[config.mk]
export PLATFORM = ihp-sg13g2
export DESIGN_NAME = key_debounce_flat
export DESIGN_NICKNAME = d
export VERILOG_FILES = /design/src/rtl/key_debounce_if.sv /design/src/rtl/key_debounce.sv /design/src/flat_wrapper.sv
export SDC_FILE = /design/constraint.sdc
export NUM_CORES = 1
export LEC_CHECK = 0
export ABC_AREA = 0
export BUFFER_PORTS_ARGS = -buffer_cell sg13g2_buf_2
export CAP_MARGIN = 5
export CORE_MARGIN = 20
export CORE_UTILIZATION = 62
export CTS_BUF_LIST = sg13g2_buf_2 sg13g2_buf_4 sg13g2_buf_8
export CTS_CLUSTER_SIZE = 5
export DETAILED_ROUTE_END_ITERATION = 8
export GPL_TIMING_DRIVEN = 0
export PLACE_DENSITY = 0.94
export SYNTH_ARGS = -nofsm -noshare
export SYNTH_HDL_FRONTEND = slang
export SYNTH_SLANG_ARGS = --single-unit
[constraint.sdc]
create_clock -name clk -period 1.2 [get_ports clk]
set_input_delay 0.06 -clock clk [delete_from_list [all_inputs] [get_ports clk]]
set_output_delay 0.06 -clock clk [all_outputs]
set_load 0.03 [all_outputs]
[src/rtl/key_debounce_if.sv]
`default_nettype none
// ============================================================================
// Module      : key_debounce_if
// Description : Signal bundle between a raw push-button source and the
//               key_debounce conditioner.
//                 key   - raw asynchronous button level (source -> debouncer)
//                 level - debounced key state, 1 = pressed
//                 press - one-cycle strobe on accepted press / auto-repeat
//                 rel   - one-cycle strobe on accepted release
//               "release" is a reserved word in SystemVerilog, so the release
//               strobe is carried on the member named rel.
//               master : the debouncer (consumes key, produces strobes)
//               slave  : the button side / downstream consumer
// Revision    : 1.0 - initial release
// ============================================================================
interface key_debounce_if;
    logic key;
    logic level;
    logic press;
    logic rel;

    modport master (input key, output level, output press, output rel);
    modport slave  (output key, input level, input press, input rel);
endinterface
`default_nettype wire

[src/rtl/key_debounce.sv]
`default_nettype none
// ============================================================================
// Module      : key_debounce
// Description : Push-button conditioner. Polarity-normalises and
//               double-synchronises the raw key, debounces it with a
//               four-state FSM and emits a clean registered level plus
//               one-cycle press / release strobes.
// Ports       : clk - system clock, rising edge
//               r   - synchronous reset, active-high, priority over all else
//               kb  - key_debounce_if.master (key in; level, press, rel out)
// Options     : define KEY_AUTOREPEAT_EN to add press auto-repeat while held
//               (first repeat after REPEAT_DELAY cycles, then every
//               REPEAT_PERIOD cycles). Without it REPEAT_* are only range
//               checked and no repeat logic exists.
// Revision    : 1.0 - initial release
// ============================================================================
module key_debounce #(
    parameter int DEB_CYCLES     = 16,
    parameter int CNT_BITS       = 16,
    parameter int KEY_ACTIVE_LOW = 0,
    parameter int REPEAT_DELAY   = 1000,
    parameter int REPEAT_PERIOD  = 250
) (
    input  logic           clk,
    input  logic           r,
    key_debounce_if.master kb
);

    // Largest value any counter must reach, for the elaboration-time check.
    localparam int c_need_a   = (DEB_CYCLES > REPEAT_DELAY) ? DEB_CYCLES : REPEAT_DELAY;
    localparam int c_need_max = (c_need_a > REPEAT_PERIOD) ? c_need_a : REPEAT_PERIOD;

    localparam logic [CNT_BITS-1:0] c_deb_last = CNT_BITS'(DEB_CYCLES - 1);

    if ((DEB_CYCLES < 1) || (longint'(c_need_max) > (longint'(1) << CNT_BITS))) begin : g_bad_params
        $error("key_debounce: DEB_CYCLES must be >= 1 and CNT_BITS wide enough for all counters");
    end

    typedef enum logic [1:0] {
        S_IDLE         = 2'd0,
        S_PRESS_WAIT   = 2'd1,
        S_HELD         = 2'd2,
        S_RELEASE_WAIT = 2'd3
    } state_t;

    logic                w_key_norm;
    logic                r_sync1;
    logic                r_sync2;
    logic                w_ks;
    state_t              r_state;
    state_t              w_state_next;
    logic [CNT_BITS-1:0] r_cnt;
    logic [CNT_BITS-1:0] w_cnt_next;
    logic                r_level;
    logic                w_level_next;
    logic                r_press;
    logic                w_press_next;
    logic                r_rel;
    logic                w_rel_next;

`ifdef KEY_AUTOREPEAT_EN
    localparam logic [CNT_BITS-1:0] c_dly_last = CNT_BITS'(REPEAT_DELAY - 1);
    localparam logic [CNT_BITS-1:0] c_per_last = CNT_BITS'(REPEAT_PERIOD - 1);

    // r_rpt_phase = 0 while waiting out the initial delay, 1 once repeating.
    logic [CNT_BITS-1:0] r_rpt_cnt;
    logic [CNT_BITS-1:0] w_rpt_cnt_next;
    logic                r_rpt_phase;
    logic                w_rpt_phase_next;
`endif

    // Normalise so that 1 always means "pressed" from the synchroniser on.
    assign w_key_norm = (KEY_ACTIVE_LOW != 0) ? ~kb.key : kb.key;
    assign w_ks       = r_sync2;

    always_comb begin
        w_state_next = r_state;
        w_cnt_next   = r_cnt;
        w_level_next = r_level;
        w_press_next = 1'b0;
        w_rel_next   = 1'b0;
`ifdef KEY_AUTOREPEAT_EN
        // Cleared everywhere except while staying in HELD, which also
        // restarts the initial delay after a bounce back into HELD.
        w_rpt_cnt_next   = '0;
        w_rpt_phase_next = 1'b0;
`endif

        case (r_state)
            S_IDLE: begin
                if (w_ks) begin
                    w_state_next = S_PRESS_WAIT;
                    w_cnt_next   = '0;
                end
            end

            S_PRESS_WAIT: begin
                if (!w_ks) begin
                    w_state_next = S_IDLE;
                    w_cnt_next   = '0;
                end else if (r_cnt == c_deb_last) begin
                    w_state_next = S_HELD;
                    w_cnt_next   = '0;
                    w_level_next = 1'b1;
                    w_press_next = 1'b1;
                end else begin
                    w_cnt_next = r_cnt + 1'b1;
                end
            end

            S_HELD: begin
                if (!w_ks) begin
                    w_state_next = S_RELEASE_WAIT;
                    w_cnt_next   = '0;
                end
`ifdef KEY_AUTOREPEAT_EN
                else begin
                    if (r_rpt_cnt == (r_rpt_phase ? c_per_last : c_dly_last)) begin
                        w_press_next     = 1'b1;
                        w_rpt_cnt_next   = '0;
                        w_rpt_phase_next = 1'b1;
                    end else begin
                        w_rpt_cnt_next   = r_rpt_cnt + 1'b1;
                        w_rpt_phase_next = r_rpt_phase;
                    end
                end
`else
                // A held key produces no further strobes.
`endif
            end

            S_RELEASE_WAIT: begin
                if (w_ks) begin
                    // Bounce: key came back before the release was accepted.
                    w_state_next = S_HELD;
                    w_cnt_next   = '0;
                end else if (r_cnt == c_deb_last) begin
                    w_state_next = S_IDLE;
                    w_cnt_next   = '0;
                    w_level_next = 1'b0;
                    w_rel_next   = 1'b1;
                end else begin
                    w_cnt_next = r_cnt + 1'b1;
                end
            end

            default: begin
                w_state_next = S_IDLE;
                w_cnt_next   = '0;
            end
        endcase
    end

    always_ff @(posedge clk) begin
        if (r) begin
            r_sync1 <= 1'b0;
            r_sync2 <= 1'b0;
            r_state <= S_IDLE;
            r_cnt   <= '0;
            r_level <= 1'b0;
            r_press <= 1'b0;
            r_rel   <= 1'b0;
        end else begin
            r_sync1 <= w_key_norm;
            r_sync2 <= r_sync1;
            r_state <= w_state_next;
            r_cnt   <= w_cnt_next;
            r_level <= w_level_next;
            r_press <= w_press_next;
            r_rel   <= w_rel_next;
        end
    end

`ifdef KEY_AUTOREPEAT_EN
    always_ff @(posedge clk) begin
        if (r) begin
            r_rpt_cnt   <= '0;
            r_rpt_phase <= 1'b0;
        end else begin
            r_rpt_cnt   <= w_rpt_cnt_next;
            r_rpt_phase <= w_rpt_phase_next;
        end
    end
`endif

    assign kb.level = r_level;
    assign kb.press = r_press;
    assign kb.rel   = r_rel;

endmodule
`default_nettype wire

[src/flat_wrapper.sv]
// flat-port wrapper written by rule: the top's interface ports become plain ports
module key_debounce_flat 
#(
    parameter int DEB_CYCLES     = 16,
    parameter int CNT_BITS       = 16,
    parameter int KEY_ACTIVE_LOW = 0,
    parameter int REPEAT_DELAY   = 1000,
    parameter int REPEAT_PERIOD  = 250
)
  (clk, r, kb_key, kb_level, kb_press, kb_rel);
  key_debounce_if kb_i ();
  input  logic clk;
  input  logic r;
  input wire logic [$bits(kb_i.key)-1:0] kb_key;
  output wire logic [$bits(kb_i.level)-1:0] kb_level;
  output wire logic [$bits(kb_i.press)-1:0] kb_press;
  output wire logic [$bits(kb_i.rel)-1:0] kb_rel;
  assign kb_i.key = kb_key;
  assign kb_level = kb_i.level;
  assign kb_press = kb_i.press;
  assign kb_rel = kb_i.rel;
  key_debounce #(.DEB_CYCLES(DEB_CYCLES), .CNT_BITS(CNT_BITS), .KEY_ACTIVE_LOW(KEY_ACTIVE_LOW), .REPEAT_DELAY(REPEAT_DELAY), .REPEAT_PERIOD(REPEAT_PERIOD)) u_core (.clk(clk), .r(r), .kb(kb_i));
endmodule
### After elaboration in Yosys (flattened, before gate mapping)

Index checks and enable logic that the tools add are counted.

| operators by class | value |
|---|---|
| $add $sub $neg | 1 |
| eq/ne operators | 12 |
| multiplexer cells | 19 |
| bitwise gates (word level) | 3 |
| reduce and logical (&&, ||, !) cells | 7 |

Operators by type and width:

| kind | number |
|---|---|
| $mux 16 | 5 |
| $pmux 16 s4 | 1 |
| $add 16x1->16 const B | 1 |
| $eq 16x4->1 const B | 1 |
| $mux 2 | 6 |
| $ne 2x1->1 const B | 4 |
| $pmux 2 s4 | 1 |
| $reduce_or 3->1 | 2 |
| $mux 1 | 5 |
| $reduce_and 5->1 | 1 |
| $eq 2x2->1 const B | 2 |
| $ne 2x2->1 const B | 2 |
| $reduce_and 4->1 | 1 |
| $ne 3x1->1 const B | 1 |
| $ne 3x3->1 const B | 1 |
| $not 1->1 | 3 |
| $eq 2x1->1 const B | 1 |
| $logic_not 2->1 | 1 |
| $pmux 1 s2 | 1 |
| $reduce_and 2->1 | 1 |
| $reduce_bool 2->1 | 1 |

| storage, ports and cells | value |
|---|---|
| register bits after elaboration | 23 |
| bits of input ports | 3 |
| output and inout bits | 3 |
| word-level logic and storage cells | 49 |

### Longest topological paths before layout

Gate-level depths: netlist of the first run.

| logic depth | value |
|---|---|
| word-level depth | 4 |
| depth in mapped cells | 6 |
| mapped depth without buffers | 4 |

### Worst setup path before layout of the first run

Ideal clock, no wire load.

| path | value |
|---|---|
| path type | reg-to-reg |
| start point | register u_core.r_sync2 |
| end point | register u_core.r_cnt[10] |
| library setup time | 0.117 ns |
| data arrival time | 0.909 ns |
| data required time | 1.083 ns |
| slack | 0.174 ns |
| stages on the path, launching flop included | 6 |
| buffers on the path | 1 |
| period minus slack after synthesis | 1.026 ns |
| cells stage by stage | dfrbpq_1 xor2_1 and2_1 buf_8 a21o_1 a21o_1 |

| on the way | value |
|---|---|
| word-level cells in the longest chain between the ends | 2 |
| elaborated cells on any way between the ends | 6 |
| classes of those cells | eq/ne: 2; mux: 3; reduce/logical: 1 |

RTL lines:

| what | line | source |
|---|---|---|
| start, declared | key_debounce.sv:48 | `logic r_sync2;` |
| start signal, assigned | key_debounce.sv:165 | `r_sync2 <= r_sync1;` |
| $mux 16, or another cell as far along | key_debounce.sv:133 | `if (w_ks) begin` |
| $pmux 16 s4 or $reduce_and 2->1 (tied branches) | n/a |  |
| end signal, assigned | key_debounce.sv:167 | `r_cnt <= w_cnt_next;` |
| end, declared | key_debounce.sv:52 | `logic [CNT_BITS-1:0] r_cnt;` |

Several ways; a longest one is shown, not always the timed one.
A chain may end at the register's enable or synchronous reset.

### Final worst setup path of the first run

| path | value |
|---|---|
| start point | register u_core.r_cnt[8] |
| end point | register u_core.r_press, in the netlist u_core.kb.press |

| on the way | value |
|---|---|
| word-level cells in the longest chain between the ends | 2 |

RTL lines:

| what | line | source |
|---|---|---|
| $eq 16x4->1 | key_debounce.sv:101 | `end else if (r_cnt == c_deb_last) begin` |
| $mux 1 | key_debounce.sv:101 |  |
| end signal, assigned | key_debounce.sv:169 | `r_press <= w_press_next;` |
| end, declared | key_debounce.sv:56 | `logic r_press;` |

Every way passes these cells.

==> results of run 1 <==
==> state kept, by name, summed over array words and instances, names as in the netlist <==
register / cells
u_core.r_sync1: 1
u_core.r_cnt: 16
u_core.kb.level: 1
u_core.r_state: 2
u_core.r_sync2: 1
u_core.kb.press: 1
u_core.kb.rel: 1
==> placed cells by master, fill, tap and decap left out <==
master         Yosys  routed
nor2b_2            0       1
nor4_2             0       3
dfrbpq_2           0       7
nor2_2             2       2
a22oi_1            1       1
a21o_1             8       8
a221oi_1           1       1
or4_1              3       3
nor3_2             1       1
nor3_1            10      10
buf_1              2      14
tiehi              1      23
nand4_1            7       7
nand2_1           11      11
nand3b_1           1       1
nor2_1             3       3
nor4_1             6       3
buf_8              3       7
or3_1              1       1
nand2b_1           2       2
dfrbpq_1          23      16
and4_1             4       4
and3_1             5       5
xnor2_1            2       2
buf_2              2      12
or2_1              1       1
nand2_2            1       1
xor2_1             1       1
inv_1             10      11
nor2b_1            6       5
a21oi_1           12      12
o21ai_1            6       6
dlygate4sd3_1      0       1
and2_1             2       2
nand3_1           11      11
==> logic make-up after synthesis <==
logic type / count (synthesis)
XOR/XNOR: 3
flip-flops: 23
other: 1
AO/OA/AOI/OAI: 28
buffers and inverters: 17
AND/OR/NAND/NOR: 77
==> power breakdown <==
group | internal (µW) | switching [µW]
Combinational | 23.8 | 45.9
Sequential | 1040 | 7.64
Clock | 86.0 | 164
Total | 1150 | 218
==> worst max-delay path, cell delays in order, from the launching register on <==
cell and delay [ps]:
dfrbpq_1 240, nor4_1 230, nand3_1 190, buf_1 110
or2_1 150, nor3_1 130
==> Yosys cell counts, types with 2 or more instances <==
library cell | instances | area share
nor2b_1 | 6 | 0.023
buf_2 | 2 | 0.0076
nor2_2 | 2 | 0.0091
nor3_1 | 10 | 0.038
nand4_1 | 7 | 0.032
a21oi_1 | 12 | 0.045
nand2_1 | 11 | 0.033
and2_1 | 2 | 0.0076
o21ai_1 | 6 | 0.023
a21o_1 | 8 | 0.042
xnor2_1 | 2 | 0.012
and3_1 | 5 | 0.026
nand3_1 | 11 | 0.042
buf_8 | 3 | 0.030
and4_1 | 4 | 0.024
nor4_1 | 6 | 0.027
or4_1 | 3 | 0.018
nor2_1 | 3 | 0.0091
dfrbpq_1 | 23 | 0.47
buf_1 | 2 | 0.0061
nand2b_1 | 2 | 0.0076
inv_1 | 10 | 0.023
==> routing by layer <==
layer,global-route usage,up-vias,part of all wire
Metal1,-,630,-
Metal2,0.155,585,0.51
Metal5,0,-,0.0044
Metal3,0.0776,125,0.36
Metal4,0,3,0.14
==> per-stage QoR <==
stage | setup TNS (ps) | util | instances | worst slack [ps] | area [µm²]
after floorplan | 0 | - | 171 | 174 | 2560
after global placement | 0 | 0.739 | 175 | 62.1 | 2590
after detailed placement | -720 | 0.749 | 180 | -128 | 2630
after CTS | 0 | 0.777 | 189 | 5.60 | 2730
after global routing | -48.0 | 0.826 | 199 | -30.6 | 2900
final | 0 | 0.826 | 199 | 6.31 | 2900
==> area by class of cell <==
type                    instances  area (µm²)  area share
inverters                      10        54.4      0.0188
tie cells                      23         167      0.0575
multi-input cells             108        1140       0.394
clock buffers                   5        45.4      0.0156
clock inverters                 1        5.44     0.00188
flip-flops and latches         23        1140       0.393
plain buffers                   7         132      0.0457
repair buffers                 22         214      0.0738
==> worst max path at each step <==
stage | slack, ps | to | from | cells after the start
after global routing | -30 | u_core.kb.press$_SDFF_PP0_ | u_core.r_cnt[5]$_SDFFE_PP0P_ | 5
after global placement | 60 | u_core.r_cnt[10]$_SDFFE_PP0P_ | u_core.r_sync2$_SDFF_PP0_ | 4
final | 6 | u_core.kb.press$_SDFF_PP0_ | u_core.r_cnt[8]$_SDFFE_PP0P_ | 5
after CTS | 6 | u_core.r_cnt[10]$_SDFFE_PP0P_ | u_core.r_state[0]$_SDFFE_PP0P_ | 6
after detailed placement | -130 | u_core.r_cnt[10]$_SDFFE_PP0P_ | u_core.r_sync2$_SDFF_PP0_ | 6
after floorplan | 170 | u_core.r_cnt[10]$_SDFFE_PP0P_ | u_core.r_sync2$_SDFF_PP0_ | 5
==> what timing repair did <==
action	CTS	global route
gates cloned	0	0
setup endpoints to repair	13	12
resized for setup	7	15
hold buffers	0	1
setup buffers	3	9
hold endpoints to repair	0	1
pin swaps	4	5
==> flow_summary_export.csv, run 1 <==
group,metric,value,unit
run_status,status,"completed",
power_and_ir_drop,irDropWorstVdd,3.13,mV
clock_network,clock_latency,210,ps
grt,grt_max_degree,9,
floorplan,initial_core_util,0.683,
sta,setup_viol,0,
layout,nFillCells,130,
critical_path,critPathRequiredTime,1260,ps
yosys,synth_compound_area_frac,0.121,
worst_hold_path,hold_end,"u_core.r_cnt[5]$_SDFFE_PP0P_",
layout,num_antenna_cells,0,
critical_path,critPathArrivalTime,1260,ps
layout,drive_above_1_share,0.171,
detailed_routing,routed-wl-metal3,1630,µm
floorplan,tapCellCount,0,
layout,nets,203,
clock_network,path_clk_slew,70,ps
place,dpl.hpwl,2930,µm
sta,drv_slew,0,
yosys,yosys_warnings,1,
floorplan,io_pins,6,
sta,holdWs,120,ps
sta,drv_fanout,0,
floorplan,placementRows,15,
detailed_routing,drc,0,
clock_network,clock_sinks,23,
detailed_routing,wire_per_inst,23.1,µm
critical_path,reg2reg_to,"u_core.kb.press$_SDFF_PP0_",
yosys,syn_area,2400,µm²
worst_hold_path,hold_depth,4,
detailed_routing,first_iter_violations,200,
clock_network,cts-buffers-inserted,5,
critical_path,r2r_slack,6,ps
critical_path,crit_type,"flop to flop",
yosys,synth-xor-area-share,0.0182,
sta,worst_slew_pin_slew,264,ps
floorplan,die_x,102,µm
clock_network,cts_tree,"built",
yosys,synthFlopType,"dfrbpq_1",
floorplan,core,3510,µm²
floorplan,die_h,102,µm
floorplan,dieArea,10400,µm²
power_and_ir_drop,p_leak,0.0588,µW
job,cap_viol_max_count,0,
critical_path,cp_max_fo,7,
clock_network,h-tree-depth,2,
worst_hold_path,holdCritStartpoint,"r",
power_and_ir_drop,p_per_area,472,nW/µm²
clock_network,clockBufferDepth,2,
yosys,synthMuxAreaShare,0,
place,place.gp.congestion,0.455,
power_and_ir_drop,power,1370,µW
yosys,synth_comb_area_leader,"simple AND/OR/NAND/NOR gates",
grt,grt_pass1_wl,6440,µm
grt,track_usage,0.0555,
detailed_routing,metal4WireLength,622,µm
place,port_buffers,4,
yosys,synthSimpleGateAreaFrac,0.322,
layout,area.growth.synth_to_final,21.0,%
sta,fmax,838,MHz
critical_path,cp-end-kind,"flop",
yosys,syn_inst,149,
yosys,synth.distinct_cells,31,
detailed_routing,drt-pass1-iter-count,5,
grt,antenna_found_initial,0,
sta,finClkSkew,10.2,ps
sta,period_minus_slack,1190,ps
grt,grt_overflow,0,
yosys,synth_seq_area_share,0.470,
sta,hold_violations,0,
detailed_routing,via_count,1343,
detailed_routing,routed_wl,4600,µm
yosys,synth-seq-cells,23,
worst_hold_path,hold_class,"input port to flop",
sta,post-route-period-util,0.995,
detailed_routing,vias_per_cell,6.75,
detailed_routing,detail-route-antenna-nets,0,
yosys,avgSynthCellArea,16.1,µm²
clock_network,clock-root-buffer,"buf_2",
critical_path,cp-start-kind,"flop",
critical_path,r2r_start,"u_core.r_cnt[8]$_SDFFE_PP0P_",
sta,slew_headroom,0.895,
critical_path,reg2regPathDepth,5,
grt,grt_pass1_vias,1119,
detailed_routing,wirelength_metal2,2320,µm
Power figures use the tool's default switching activity.
==> run 2, diff against run 1 <==
--- a/config.mk
+++ b/config.mk
@@ -15,6 +15,7 @@
 export DETAILED_ROUTE_END_ITERATION = 8
 export GPL_TIMING_DRIVEN = 0
 export PLACE_DENSITY = 0.94
+export RECOVER_POWER = 50
 export SYNTH_ARGS = -nofsm -noshare
 export SYNTH_HDL_FRONTEND = slang
 export SYNTH_SLANG_ARGS = --single-unit
==> run 2 against run 1 <==
Design area fell by 0.19%; critical path depth is the same; sequential power is essentially flat; critical endpoint unchanged; register-to-register slack better by 20 ps.
==> flow_summary_export.csv, run 2 (synthesis results as in run 1) <==
group,metric,value,unit
run_status,status,"completed",
sta,hold_violations,0,
layout,drive_above_1_share,0.156,
job,cap_viol_max_count,0,
layout,fin_area,2900,µm²
power_and_ir_drop,power,1370,µW
grt,grt_pass1_wl,6440,µm
sta,drv_slew,0,
detailed_routing,via_count,1316,
sta,post-route-period-util,0.981,
critical_path,crit_type,"flop to flop",
place,dpl.hpwl,2930,µm
critical_path,cp-end-kind,"flop",
detailed_routing,vias_per_cell,6.61,
sta,slew_headroom,0.893,
floorplan,tapCellCount,0,
floorplan,placementRows,15,
worst_hold_path,hold_class,"input port to flop",
layout,largest_reg_flops,16,
critical_path,critPathRequiredTime,1260,ps
clock_network,clock-root-buffer,"buf_2",
grt,antenna_found_initial,0,
sta,period_minus_slack,1180,ps
critical_path,critPathArrivalTime,1240,ps
floorplan,io_pins,6,
sta,setup-tns-final,0,ps
critical_path,cp-start-kind,"flop",
critical_path,r2r_slack,20,ps
place,place.gp.congestion,0.455,
layout,layout_common_cells,"tiehi (23), buf_1 (17), dfrbpq_1 (16)",
detailed_routing,wire_per_inst,23.2,µm
detailed_routing,drc,0,
floorplan,core,3510,µm²
clock_network,clock_latency,210,ps
sta,drv_fanout,0,
layout,regArea,1140,µm²
critical_path,cp_max_fo,7,
power_and_ir_drop,p_leak,0.0585,µW
layout,nets,203,
layout,num_antenna_cells,0,
sta,worst_slew_pin_slew,267,ps
power_and_ir_drop,irDropWorstVdd,3.12,mV
layout,multi_input_area,1140,µm²
clock_network,cts_tree,"built",
clock_network,clock_sinks,23,
floorplan,die_h,102,µm
floorplan,die_x,102,µm
grt,grt_pass1_vias,1119,
detailed_routing,detail-route-antenna-nets,0,
clock_network,h-tree-depth,2,
sta,fmax,849,MHz
detailed_routing,drt-pass1-iter-count,4,
grt,grt_max_degree,9,
clock_network,cts-buffers-inserted,5,
floorplan,initial_core_util,0.683,
grt,busiest_layer,"Metal2",
grt,metal4_usage,0,
layout,nFillCells,133,
layout,reg_top3,"u_core.r_cnt x16, u_core.r_state x2",
grt,grt_overflow,0,
layout,area.growth.synth_to_final,20.7,%
place,placed_cell_area,2630,µm²
clock_network,path_clk_slew,70,ps
sta,setup_viol,0,
sta,finClkSkew,9.46,ps
detailed_routing,routed_wl,4620,µm
floorplan,dieArea,10400,µm²
grt,use_metal3,0.0776,
sta,holdWs,120,ps
layout,largest_register,"u_core.r_cnt",
grt,grt_use_metal2,0.155,
clock_network,clockBufferDepth,2,
power_and_ir_drop,p_per_area,472,nW/µm²
grt,track_usage,0.0555,
place,port_buffers,4,
layout,final_common_cell,"tiehi",
detailed_routing,first_iter_violations,182,
-- run 2: path summary, 6_finish.rpt --
check	startpoint	cells after the start	end
setup / recovery	u_core.r_cnt[8]$_SDFFE_PP0P_	5	u_core.kb.press$_SDFF_PP0_
hold / removal	r	4	u_core.r_cnt[5]$_SDFFE_PP0P_
setup reg to reg	u_core.r_cnt[8]$_SDFFE_PP0P_	5	u_core.kb.press$_SDFF_PP0_
hold reg to reg	u_core.r_sync1$_SDFF_PP0_	1	u_core.r_sync2$_SDFF_PP0_
-- run 2: routing by layer --
metal | vias to the layer above | routed length, µm | share of wire
Metal1 | 631 | - | -
Metal2 | 565 | 2210 | 0.48
Metal3 | 117 | 1650 | 0.36
Metal4 | 3 | 731 | 0.16
Metal5 | - | 26 | 0.0056
-- run 2: what timing repair did --
action,4_1_cts,5_1_grt
pin swaps,4,5
setup buffers,3,9
setup endpoints to repair,13,12
gates resized for setup,7,15
hold buffers,0,1
endpoints found under the hold margin,0,1
-- run 2: power by group --
group	internal [µW]	total [µW]	switching, µW
registers	1040	1050	7.60
clock network	86.1	249	163
logic	22.4	68.1	45.7
-- run 2: area by class of cell --
class,count,area share
Multi-Input combinational cell,108,0.395
Sequential cell,23,0.393
Timing Repair Buffer,22,0.0721
Tie cell,23,0.0576
Buffer,7,0.0457
Inverter,10,0.0188
Clock buffer,5,0.0157
Clock inverter,1,0.00188
-- run 2: through the flow --
stage / setup slack (ps) / util / std cells
floorplan: 174 / - / 171
global placement: 62.1 / 0.739 / 175
detailed placement: -128 / 0.749 / 180
CTS: 5.60 / 0.777 / 189
global route: -30.6 / 0.825 / 199
finish: 22.7 / 0.825 / 199
-- run 2: critical path: stages, from the launching register on --
cell and delay, ps:
dfrbpq_1 240, nor4_1 230, nand3_1 190, buf_1 110, or2_1 150, nor3_1 120
